--- config.mk ---
export PLATFORM = asap7
export DESIGN_NAME = ddr_rx_seq
export DESIGN_NICKNAME = d
export VERILOG_FILES = /design/src/rtl/ddr_rx_pkg.sv /design/src/rtl/ddr_rx_watchdog.sv /design/src/rtl/ddr_rx_seq.sv
export SDC_FILE = /design/constraint.sdc
export NUM_CORES = 1
export LEC_CHECK = 0
export BUFFER_PORTS_ARGS = -buffer_cell BUFx2_ASAP7_75t_R
export CAP_MARGIN = 20
export CORE_AREA = 1 1 6.7 12.5
export CORNER = WC
export CTS_CLUSTER_DIAMETER = 20
export CTS_CLUSTER_SIZE = 20
export DETAILED_ROUTE_END_ITERATION = 8
export DIE_AREA = 0 0 7.7 13.5
export PLACE_DENSITY = 0.8
export SLEW_MARGIN = 20
export SYNTH_ARGS = -nofsm -noshare
export SYNTH_HDL_FRONTEND = slang
export SYNTH_HIERARCHICAL = 1
export SYNTH_MINIMUM_KEEP_SIZE = 0
export SYNTH_SLANG_ARGS = --single-unit
export TNS_END_PERCENT = 5
--- constraint.sdc ---
# times in ps, capacitances in fF
create_clock -name i_sys_clk -period 855 [get_ports i_sys_clk]
set_clock_uncertainty 5 [all_clocks]
set_input_delay 171 -clock i_sys_clk [delete_from_list [all_inputs] [get_ports i_sys_clk]]
set_output_delay 171 -clock i_sys_clk [all_outputs]
set_load 2 [all_outputs]
--- src/rtl/ddr_rx_pkg.sv ---
// Shared constants for the HDR-DDR read path: RX mode codes, error codes and
// the read sequencer state encoding, plus small state-decode helpers.
package ddr_rx_pkg;

  localparam logic [3:0] RX_MODE_PREAMBLE        = 4'b0000;
  localparam logic [3:0] RX_MODE_DESERIALIZING   = 4'b0011;
  localparam logic [3:0] RX_MODE_CHECK_TOKEN     = 4'b0101;
  localparam logic [3:0] RX_MODE_CHECK_PAR_VALUE = 4'b0110;
  localparam logic [3:0] RX_MODE_CHECK_CRC_VALUE = 4'b0111;

  localparam logic [2:0] ERR_NONE     = 3'd0;
  localparam logic [2:0] ERR_PREAMBLE = 3'd1;
  localparam logic [2:0] ERR_PARITY   = 3'd2;
  localparam logic [2:0] ERR_TOKEN    = 3'd3;
  localparam logic [2:0] ERR_CRC      = 3'd4;
  localparam logic [2:0] ERR_OVERFLOW = 3'd5;
  localparam logic [2:0] ERR_TIMEOUT  = 3'd6;

  localparam logic [3:0] ST_IDLE   = 4'd0;
  localparam logic [3:0] ST_PRE0   = 4'd1;
  localparam logic [3:0] ST_PRE1   = 4'd2;
  localparam logic [3:0] ST_BYTE0  = 4'd3;
  localparam logic [3:0] ST_CAP0   = 4'd4;
  localparam logic [3:0] ST_BYTE1  = 4'd5;
  localparam logic [3:0] ST_CAP1   = 4'd6;
  localparam logic [3:0] ST_PARITY = 4'd7;
  localparam logic [3:0] ST_TOKEN  = 4'd8;
  localparam logic [3:0] ST_CRC    = 4'd9;
  localparam logic [3:0] ST_DONE   = 4'd10;
  localparam logic [3:0] ST_ERR    = 4'd11;

  function automatic logic [3:0] rx_mode_of(input logic [3:0] st);
    case (st)
      ST_BYTE0, ST_CAP0, ST_BYTE1, ST_CAP1: rx_mode_of = RX_MODE_DESERIALIZING;
      ST_PARITY: rx_mode_of = RX_MODE_CHECK_PAR_VALUE;
      ST_TOKEN:  rx_mode_of = RX_MODE_CHECK_TOKEN;
      ST_CRC:    rx_mode_of = RX_MODE_CHECK_CRC_VALUE;
      default:   rx_mode_of = RX_MODE_PREAMBLE;
    endcase
  endfunction

  // States in which the RX block is running (and the transfer counts as busy).
  function automatic logic st_active(input logic [3:0] st);
    st_active = (st != ST_IDLE) && (st != ST_DONE) && (st != ST_ERR);
  endfunction

  // States that wait on i_rx_mode_done (watchdog-supervised).
  function automatic logic st_waiting(input logic [3:0] st);
    st_waiting = st_active(st) && (st != ST_CAP0) && (st != ST_CAP1);
  endfunction

endpackage

--- src/rtl/ddr_rx_watchdog.sv ---
// Per-stage watchdog: counts cycles since the last clear and flags expiry at
// TIMEOUT_CYCLES-1; the count holds at that value until cleared.
module ddr_rx_watchdog #(
  parameter int unsigned TIMEOUT_CYCLES = 1024
) (
  input  logic i_sys_clk,
  input  logic i_sys_rst,
  input  logic i_clear,
  output logic o_expired
);

  localparam int unsigned CNT_W = $clog2(TIMEOUT_CYCLES) + 1;
  localparam logic [CNT_W-1:0] LIMIT = CNT_W'(TIMEOUT_CYCLES - 1);

  logic [CNT_W-1:0] r_cnt;

  assign o_expired = (r_cnt == LIMIT);

  always_ff @(posedge i_sys_clk) begin
    if (!i_sys_rst || i_clear) begin
      r_cnt <= '0;
    end else if (!o_expired) begin
      r_cnt <= r_cnt + 1'b1;
    end
  end

endmodule

--- src/rtl/ddr_rx_seq.sv ---
// HDR-DDR read-path sequencer driving the RX deserializer and register file.
// Optional per-stage watchdog enabled by defining DDR_RX_SEQ_TIMEOUT_EN.
module ddr_rx_seq
  import ddr_rx_pkg::*;
#(
  parameter int unsigned ADDR_W         = 6,
  parameter int unsigned TIMEOUT_CYCLES = 1024
) (
  input  logic              i_sys_clk,
  input  logic              i_sys_rst,
  input  logic              i_engine_start,
  input  logic [ADDR_W-1:0] i_word_limit,
  input  logic [ADDR_W-1:0] i_base_addr,
  output logic              o_rx_en,
  output logic [3:0]        o_rx_mode,
  input  logic              i_rx_mode_done,
  input  logic              i_rx_pre,
  input  logic              i_rx_error,
  input  logic [7:0]        i_rx_data,
  output logic              o_regf_wr_en,
  output logic [ADDR_W-1:0] o_regf_addr,
  output logic [7:0]        o_regf_wr_data,
  output logic              o_busy,
  output logic              o_engine_done,
  output logic              o_engine_error,
  output logic [2:0]        o_error_code
);

  logic [3:0]        r_state;
  logic [3:0]        w_next;
  logic [2:0]        w_code;
  logic              r_armed;
  logic              r_pre0;
  logic [ADDR_W-1:0] r_base;
  logic [ADDR_W-1:0] r_word;
  logic [ADDR_W-1:0] w_addr;
  logic              w_timeout;

  // The first cycle after reset release never accepts a start.
  always_comb begin
    w_next = r_state;
    w_code = ERR_NONE;
    case (r_state)
      ST_IDLE:   if (i_engine_start && r_armed) w_next = ST_PRE0;
      ST_PRE0:   if (i_rx_mode_done) w_next = ST_PRE1;
      ST_PRE1: begin
        if (i_rx_mode_done) begin
          case ({r_pre0, i_rx_pre})
            2'b11: begin
              if (r_word == i_word_limit) begin
                w_next = ST_ERR;
                w_code = ERR_OVERFLOW;
              end else begin
                w_next = ST_BYTE0;
              end
            end
            2'b01:   w_next = ST_TOKEN;
            default: begin
              w_next = ST_ERR;
              w_code = ERR_PREAMBLE;
            end
          endcase
        end
      end
      ST_BYTE0:  if (i_rx_mode_done) w_next = ST_CAP0;
      ST_CAP0:   w_next = ST_BYTE1;
      ST_BYTE1:  if (i_rx_mode_done) w_next = ST_CAP1;
      ST_CAP1:   w_next = ST_PARITY;
      ST_PARITY: begin
        if (i_rx_mode_done) begin
          w_next = i_rx_error ? ST_ERR : ST_PRE0;
          w_code = i_rx_error ? ERR_PARITY : ERR_NONE;
        end
      end
      ST_TOKEN: begin
        if (i_rx_mode_done) begin
          w_next = i_rx_error ? ST_ERR : ST_CRC;
          w_code = i_rx_error ? ERR_TOKEN : ERR_NONE;
        end
      end
      ST_CRC: begin
        if (i_rx_mode_done) begin
          w_next = i_rx_error ? ST_ERR : ST_DONE;
          w_code = i_rx_error ? ERR_CRC : ERR_NONE;
        end
      end
      default:   w_next = ST_IDLE;
    endcase
    // A stage completion in the expiry cycle wins over the watchdog.
    if (w_timeout && st_waiting(r_state) && (w_next == r_state)) begin
      w_next = ST_ERR;
      w_code = ERR_TIMEOUT;
    end
  end

`ifdef DDR_RX_SEQ_TIMEOUT_EN
  ddr_rx_watchdog #(
    .TIMEOUT_CYCLES(TIMEOUT_CYCLES)
  ) u_watchdog (
    .i_sys_clk (i_sys_clk),
    .i_sys_rst (i_sys_rst),
    .i_clear   (w_next != r_state),
    .o_expired (w_timeout)
  );
`else
  localparam int unsigned unused_timeout_cycles = TIMEOUT_CYCLES;
  assign w_timeout = 1'b0;
`endif

  assign w_addr = r_base + (r_word << 1) + {{(ADDR_W-1){1'b0}}, (r_state == ST_CAP1)};

  always_ff @(posedge i_sys_clk) begin
    if (!i_sys_rst) begin
      r_state        <= ST_IDLE;
      r_armed        <= 1'b0;
      r_pre0         <= 1'b0;
      r_base         <= '0;
      r_word         <= '0;
      o_rx_en        <= 1'b0;
      o_rx_mode      <= RX_MODE_PREAMBLE;
      o_regf_wr_en   <= 1'b0;
      o_regf_addr    <= '0;
      o_regf_wr_data <= '0;
      o_busy         <= 1'b0;
      o_engine_done  <= 1'b0;
      o_engine_error <= 1'b0;
      o_error_code   <= ERR_NONE;
    end else begin
      r_state       <= w_next;
      r_armed       <= 1'b1;
      o_rx_en       <= st_active(w_next);
      o_busy        <= st_active(w_next);
      o_rx_mode     <= rx_mode_of(w_next);
      o_engine_done <= (w_next == ST_DONE) || (w_next == ST_ERR);
      o_regf_wr_en  <= 1'b0;
      if (r_state == ST_IDLE && w_next == ST_PRE0) begin
        r_base         <= i_base_addr;
        r_word         <= '0;
        o_engine_error <= 1'b0;
        o_error_code   <= ERR_NONE;
      end
      if (r_state == ST_PRE0 && i_rx_mode_done) r_pre0 <= i_rx_pre;
      if (r_state == ST_CAP0 || r_state == ST_CAP1) begin
        o_regf_wr_en   <= 1'b1;
        o_regf_addr    <= w_addr;
        o_regf_wr_data <= i_rx_data;
      end
      if (r_state == ST_PARITY && w_next == ST_PRE0) r_word <= r_word + 1'b1;
      if (w_next == ST_ERR && r_state != ST_ERR) begin
        o_engine_error <= 1'b1;
        o_error_code   <= w_code;
      end
    end
  end

endmodule
# Word-level counts from Yosys, hierarchy flattened
# Index checks and enable logic that the tools add are counted.
# Widths: inputs -> output; s select.
dict set report word_totals {
  register_bits 43
  output_inout_bits 26
}
dict set report classes {
  reduce_logical 14
  muxes 33
  addsub 3
  eq_ne 25
}
# operator n
set ops {}
lappend ops {{$mux 4} 10}
lappend ops {{$pmux 4 s10} 1}
lappend ops {{$eq 4x3->1 const B} 8}
lappend ops {{$eq 4x4->1 const B} 6}
lappend ops {{$pmux 3 s4} 2}
lappend ops {{$mux 3} 6}
lappend ops {{$eq 4x2->1 const B} 3}
lappend ops {{$mux 6} 2}
lappend ops {{$ne 4x4->1 const B} 3}
lappend ops {{$mux 2} 5}
lappend ops {{$eq 4x1->1 const B} 2}
lappend ops {{$pmux 4 s2} 1}
lappend ops {{$logic_and 1x1->1} 7}
lappend ops {{$add 6x1->6} 1}
lappend ops {{$add 6x1->6 const B} 1}
lappend ops {{$add 6x6->6} 1}
lappend ops {{$eq 6x6->1} 1}
lappend ops {{$pmux 3 s2} 1}
lappend ops {{$mux 1} 5}
lappend ops {{$logic_not 4->1} 1}
lappend ops {{$reduce_bool 2->1} 2}
lappend ops {{$reduce_bool 4->1} 1}
lappend ops {{$reduce_or 4->1} 1}
lappend ops {{$eq 2x1->1 const B} 1}
lappend ops {{2 further kinds} 3}

# Depth between registers and ports, before layout
# Gate-level depths: netlist (run 1).
dict set report depth {
  depth_word 9
  depth_mapped 16
}

# Worst setup path before layout (run 1)
# OpenSTA, ideal clock, no wires.
dict set report synth_path {
  kind {reg2reg}
  startpoint {register r_state[3]}
  endpoint {register o_regf_addr[5]}
  stages_incl_launch_ff 17
  slack_ps 202.0
  period_less_slack_ps 653.0
  arrival_ps 639.5
  n_path_buf 2
  required_ps 841.5
  path_cell_list {DFFHQNx1 BUFx6f NAND2x1 OR2x2 OR3x1 INVx1 FAx1 INVx1 FAx1 INVx1 FAx1 FAx1 XNOR2x2 XNOR2x2 OR2x2 OA211x2 BUFx2}
}
dict set report synth_between {
  elab_chain_cells 2
}
# element line_no
set synth_lines {}
lappend synth_lines {{from (decl)} ddr_rx_seq.sv:29} ;# logic [3:0] r_state;
lappend synth_lines {{from (signal assigned)} ddr_rx_seq.sv:129} ;# r_state <= w_next;
lappend synth_lines {{$eq 4x3->1, on equally long branches} {ddr_rx_seq.sv:110, ddr_rx_seq.sv:143}}
lappend synth_lines {{$add 6x1->6 or $logic_or 1x1->1 (tied branches)} {ddr_rx_seq.sv:110, ddr_rx_seq.sv:143}}
lappend synth_lines {{to (signal assigned)} ddr_rx_seq.sv:145} ;# o_regf_addr <= w_addr;
lappend synth_lines {{to (decl)} ddr_rx_seq.sv:21} ;# output logic [ADDR_W-1:0] o_regf_addr,
# Several ways; a longest one is shown, not always the timed one.
# A chain may end at the register's enable or synchronous reset.

# Final worst setup path (run 1)
dict set report layout_path {
  startpoint {register r_state[0]}
  endpoint {register o_regf_addr[5]}
}
# The elaborated chain is that of the path after synthesis.

==> results.yml, run 1 <==
placed_design:
  place_area_um2: 37.54
  numPortBuffers: 50
  hpwl_um: 459.5
  place_inst: 383
  gp_congestion: 0.5195
clock_network:
  postCtsSetupBuffers: 0
  cts_sinks: 42
  cts-root-buf: "BUFx4"
  clk_pin_slew_ps: 35
  cts-resized-gates: 0
  htree_levels: 2
  cts_hold_buf: 0
  cts_buffers: 5
  clock_latency_ps: 81
  clockBufferDepth: 2
  cts_tree: "done"
grt:
  grt_pass1_vias: 2253
  grt_max_degree: 47
  grt_pass1_wl_um: 1020
  grt-ovfl-total: 0
  gr-usage-all-layers: 0.07503
timing:
  period_needed_ps: 673.9
  finalHoldViolCount: 0
  tightestPinTransition_ps: 210.6
  timing.slew.headroom: 0.3420
  finalSetupTns_ps: 0
  finalCritPeriodShare: 0.7882
  clock.fmax_ghz: 1.484
  drv_slew: 0
  rsz0062_at_grt: "no"
  setup_viol: 0
yosys:
  netlist.top_cell.by_area: "DFFHQNx1"
  synth_fa_ha_area_frac: 0.02345
  yosysWarnings: 32
  synth_simple_gate_area_frac: 0.2437
  synth_top_area_frac: 0.3518
  synth_cell_types: 37
  synth_area_um2: 34.82
  syn_nets: 319
  synth_compound_area_frac: 0.1801
  seq_area_frac_synth: 0.3518
  synth_comb_area_leader: "simple AND/OR/NAND/NOR gates"
  synth_cells: 289
  synth_area_per_cell_um2: 0.1205
  ys.flop_type: "DFFHQNx1"
  yosys_register_bits: 42
  async_flop_share: 0
  synthTopCellsByArea: "DFFHQNx1 35%, OA211x2 8.0%, BUFx2 7.3%"
  synth_xor_area_frac: 0.03727
layout:
  area_delta_synth_final_pct: 9.841
  stdcell_area_um2: 38.24
  layoutNonFillerInstCount: 390
  fin_nets: 336
  drive_above_1_share: 0.4020
  diodes: 0
  most-common-layout-cells: "52 x BUFx2, 44 x INVx1, 42 x DFFHQNx1, 24 x OA211x2, 16 x OR3x1"
  layout_commonest_cell: "BUFx2"
  fill_cells: 335
routing:
  wl_per_cell_um: 1.544
  drc: 0
  viasPerCell: 6.028
  wirelength_um: 602
  drt-pass1-iter-count: 2
  num_vias: 2351
  ant_nets: 0
  drtIter0Drc: 62
setup_path:
  cp.arrival_ps: 746
  path_cells: "NAND2x1, OR2x2, OR3x1, INVx1, FAx1, INVx1, FAx1, INVx1, FAx1, FAx1, XNOR2x2, XNOR2x2, OR2x2, OA211x2"
  startpoint_type: "flip-flop"
  path_max_fanout: 10
  cp_slowest_cell: "DFFHQNx1"
  cp_num_buf_inv: 3
  path_common_cell: "FAx1"
  worstPathRequired_ps: 927
  critPathTopFamily: "simple AND/OR/NAND/NOR gates"
  worstSetupEndpointType: "flip-flop"
  critPathKind: "flip-flop to flip-flop"
  max_stage_delay_ps: 137
pwr:
  power.share.clock: 0.276
  power_density_nw_per_um2: 2304
  power_switching_uw: 22.52
  p_int_uw: 65.08
  power_leakage_nw: 502.2
  seqPwrFrac: 0.559
  total_power_uw: 88.10
  peakVddDrop_mv: 2.268
  power_frac_comb: 0.165
  sw_frac_of_total: 0.2556
floorplan:
  die-area_um2: 104.0
  ioPinCount: 52
  fp.dieH_um: 13.50
  design.core.area_um2: 64.30
  die_x_um: 7.700
  row_count: 42
  initial_core_util: 0.5415
hold_path:
  hold_class: "flip-flop to flip-flop"
outcome:
  status: "finished clean"
job:
  cap_violations: 0
-- kinds of logic after synthesis --
family,after synthesis
other,1
AND/OR/NAND/NOR,91
buffers and inverters,89
AO/OA/AOI/OAI,54
XOR/XNOR,8
adder cells (fa/ha/maj),4
flip-flops,42
-- final timing paths --
check | end | startpoint | slack (ps) | cells after the start
worst max-delay path | o_regf_addr[5] | r_state[0] | 181 | 14
worst min-delay path | o_error_code[1] | o_error_code[1] | 99 | 2
worst max register to register | o_regf_addr[5] | r_state[0] | 181 | 14
worst min register to register | o_error_code[1] | o_error_code[1] | 99 | 2
-- synthesized netlist by cell type, types with 5 or more instances --
master and number:
AND3x1 13, NAND2x1 14, OR2x2 6, AND2x2 15
DFFHQNx1 42, XNOR2x2 6, OR3x1 16, AO21x1 12
NOR2x1 9, BUFx2 35, OA211x2 24, OR4x1 6
INVx1 44, OA21x2 6, AND4x1 5
-- per-layer routing --
| metal | vias to the layer above | share of wire | wire, µm | global-route usage |
|---|---|---|---|---|
| M1 | 956 | - | - | - |
| M2 | 1253 | 0.35 | 210 | 0.1497 |
| M3 | 119 | 0.51 | 309 | 0.1557 |
| M4 | 23 | 0.10 | 61 | 0.03327 |
| M5 | 0 | 0.033 | 20 | 0.02564 |
| M6 | 0 | 0 | 0 | 0 |
| M7 | - | 0 | 0 | 0 |
-- metrics by stage --
stage	hold slack, ps	util	worst slack, ps
after detailed placement	99.24	0.5839	186.7
after CTS	99.74	0.5948	178.0
final	99.28	0.5948	181.1
after global placement	95.31	0.5839	192.9
after floorplan	107.2	-	202.0
after global routing	104.9	0.5948	147.1
-- tightest hold or removal path: cells and delay by family, from the launching register on --
kind	cells	cell delay, ps
buf+inv	1	16
flops	1	76
compound gates	1	35
-- layout make-up --
class	count	area (µm²)	area share
tie	1	0.04374	0.001144
clock inverter	1	0.07290	0.001906
tap	84	2.449	0.06405
inverter	47	2.143	0.05604
timing repair buffer	52	3.791	0.09912
multi-input combinational	157	16.87	0.4411
sequential	42	12.25	0.3202
clock buffer	6	0.6269	0.01639
-- sequential cells by signal, summed over array words and instances, names as in the netlist --
register / flops
o_regf_wr_data: 8
o_regf_addr: 6
r_base: 6
r_word: 6
r_state: 4
o_error_code: 3
o_rx_mode: 3
o_busy: 1
o_engine_done: 1
o_engine_error: 1
o_regf_wr_en: 1
r_armed: 1
r_pre0: 1
-- power groups by stage --
stage	sequential, mW	combinational [mW]	clock (mW)
2_1_floorplan	0.0504	0.0135	0
5_1_grt	0.0493	0.0154	0.0257
3_5_place_dp	0.0511	0.0145	0
6_report	0.0492	0.0146	0.0243
3_3_place_gp	0.0511	0.0143	0
4_1_cts	0.0492	0.0146	0.0246
Power figures use the tool's default switching activity.
==> run 2: changes to the inputs <==
--- a/config.mk
+++ b/config.mk
@@ -7,13 +7,13 @@
 export LEC_CHECK = 0
 export BUFFER_PORTS_ARGS = -buffer_cell BUFx2_ASAP7_75t_R
 export CAP_MARGIN = 20
-export CORE_AREA = 1 1 6.7 12.5
+export CORE_AREA = 1 1 7 13
 export CORNER = WC
 export CTS_CLUSTER_DIAMETER = 20
 export CTS_CLUSTER_SIZE = 20
 export DETAILED_ROUTE_END_ITERATION = 8
-export DIE_AREA = 0 0 7.7 13.5
-export PLACE_DENSITY = 0.8
+export DIE_AREA = 0 0 8 14
+export PLACE_DENSITY = 0.77
 export SLEW_MARGIN = 20
 export SYNTH_ARGS = -nofsm -noshare
 export SYNTH_HDL_FRONTEND = slang
==> constraint.sdc (replaced) <==
# times in ps, capacitances in fF
create_clock -name i_sys_clk -period 600 [get_ports i_sys_clk]
set_clock_uncertainty 5 [all_clocks]
set_input_delay 120 -clock i_sys_clk [delete_from_list [all_inputs] [get_ports i_sys_clk]]
set_output_delay 120 -clock i_sys_clk [all_outputs]
set_load 2 [all_outputs]
==> run 2 against run 1 <==
First-iteration DRC count shrank 34%. The flow now finishes with violations (negative setup slack). Non-clock buffer count grew 5. Worst setup slack lost 180 ps. Largest power group unchanged. Critical endpoint unchanged. Die area grew 7.7%. Critical path type unchanged.
==> results.yml, run 2 (synthesis results as in run 1) <==
outcome:
  status: "finished, violations left"
  violations: "negative setup slack"
layout:
  final_util: 0.5630
  diodes: 0
  most-common-layout-cells: "57 x BUFx2, 44 x INVx1, 42 x DFFHQNx1, 24 x OA211x2, 16 x OR3x1"
  fin_nets: 341
  largest_reg_flops: 8
  drive_above_1_share: 0.4135
  layout_commonest_cell: "BUFx2"
  area_delta_synth_final_pct: 14.11
  layoutNonFillerInstCount: 400
  regMostFlops: "o_regf_wr_data"
pwr:
  seqPwrFrac: 0.450
  p_int_uw: 117.0
  power_frac_comb: 0.142
  power_switching_uw: 36.00
  total_power_uw: 153.6
  power_leakage_nw: 527.7
  peakVddDrop_mv: 1.145
  sw_frac_of_total: 0.2344
  power_density_nw_per_um2: 3865
  power.share.clock: 0.408
floorplan:
  row_count: 44
  design.core.area_um2: 70.57
  ioPinCount: 52
  fp.dieH_um: 14
  die_x_um: 8
  die-area_um2: 112.0
  initial_core_util: 0.4934
timing:
  drv_slew: 0
  finalSetupTns_ps: -2.773
  clock.fmax_ghz: 1.659
  timing.slew.headroom: 0.3466
  finalHoldViolCount: 0
  rsz0062_at_grt: "yes"
  finalCritPeriodShare: 1.005
  worst_slack_ps: -2.773
  tightestPinTransition_ps: 209.1
  setup_viol: 1
  period_needed_ps: 602.8
job:
  cap_violations: 0
routing:
  drc: 0
  drt-pass1-iter-count: 6
  wirelength_um: 597
  drtIter0Drc: 41
  wl_per_cell_um: 1.493
  ant_nets: 0
  num_vias: 2403
  viasPerCell: 6.008
setup_path:
  startpoint: "r_state[0]"
  worstSetupEndpointType: "flip-flop"
  path_cells: "NAND2x1, OR2x2, OR3x1, INVx1, FAx1, INVx1, FAx1, INVx1, FAx1, FAx1, XNOR2x2, XNOR2x2, OR2x2, OA211x2"
  worstReg2RegStart: "r_state[0]"
  cp_slowest_cell: "DFFHQNx1"
  worstPathRequired_ps: 675
  critPathKind: "flip-flop to flip-flop"
  cp.arrival_ps: 678
  max_stage_delay_ps: 92
  path_common_cell: "FAx1"
  cp_num_buf_inv: 3
  r2r_slack_ps: -3
  path_max_fanout: 2
  critPathTopFamily: "simple AND/OR/NAND/NOR gates"
  startpoint_type: "flip-flop"
placed_design:
  numPortBuffers: 50
  gp_congestion: 0.4990
  place_inst: 392
  hpwl_um: 459.5
  pre_cts_slack_ps: 3.368
clock_network:
  htree_levels: 2
  cts-root-buf: "BUFx4"
  cts-resized-gates: 0
  clk_pin_slew_ps: 42
  cts_tree: "done"
  cts_buffers: 5
  cts_sinks: 42
  clock_latency_ps: 83
  postCtsSetupBuffers: 0
  clockBufferDepth: 2
grt:
  grt_pass1_vias: 2284
  gr-usage-all-layers: 0.06942
  grt-ovfl-total: 0
  grt_max_degree: 47
  grt_pass1_wl_um: 1024
hold_path:
  hold_class: "primary input to flip-flop"
  hold_start: "i_base_addr[4]"
## run 2: changes by cell type in the layout (fill, tap and decap cells not counted), sizes merged
cell,before,now
CKINVDC,0,1
INV,48,47
BUF,58,64
## run 2: layout make-up
| type | count | area [µm²] |
|---|---|---|
| fillers | 366 | 30.84 |
| flip-flops and latches | 42 | 12.25 |
| well taps | 88 | 2.566 |
| clock inverters | 1 | 0.3208 |
| inverters | 47 | 2.143 |
| clock buffers | 7 | 1.385 |
| repair buffers | 57 | 4.155 |
| multi-input cells | 157 | 16.87 |
| tie cells | 1 | 0.04374 |
## run 2: final timing paths
check	to	depth (start not counted)
max	o_regf_addr[5]	14
min	r_base[4]	2
max reg2reg	o_regf_addr[5]	14
min reg2reg	o_error_code[1]	2
## run 2: what timing repair did
| action | 4_1_cts | 5_1_grt |
|---|---|---|
| gates cloned | 0 | 0 |
| hold buffers | 0 | 0 |
| endpoints found under the setup margin | 1 | 1 |
## run 2: power groups by stage
stage	clock (mW)	sequential, mW	combinational (mW)
4_1_cts	0.0633	0.0692	0.0218
5_1_grt	0.0650	0.0692	0.0229
3_5_place_dp	0	0.0720	0.0217
3_3_place_gp	0	0.0720	0.0214
6_report	0.0626	0.0692	0.0218
2_1_floorplan	0	0.0718	0.0190
## run 2: through the flow
step           instance area [µm²]  hold slack (ps)
6_report                     39.73            76.23
2_1_floorplan                34.82            98.98
4_1_cts                      39.73            75.10
5_1_grt                      39.73            72.37
3_5_place_dp                 38.02            96.02
3_3_place_gp                 38.02            95.12
## run 2: metal layers
metal / part of all wire / wire (µm) / GRT usage
M7: 0 / 0 / 0
M6: 0 / 0 / 0
M5: 0.032 / 19 / 0.02144
M4: 0.095 / 57 / 0.02134
M3: 0.51 / 303 / 0.1424
M2: 0.36 / 217 / 0.1520
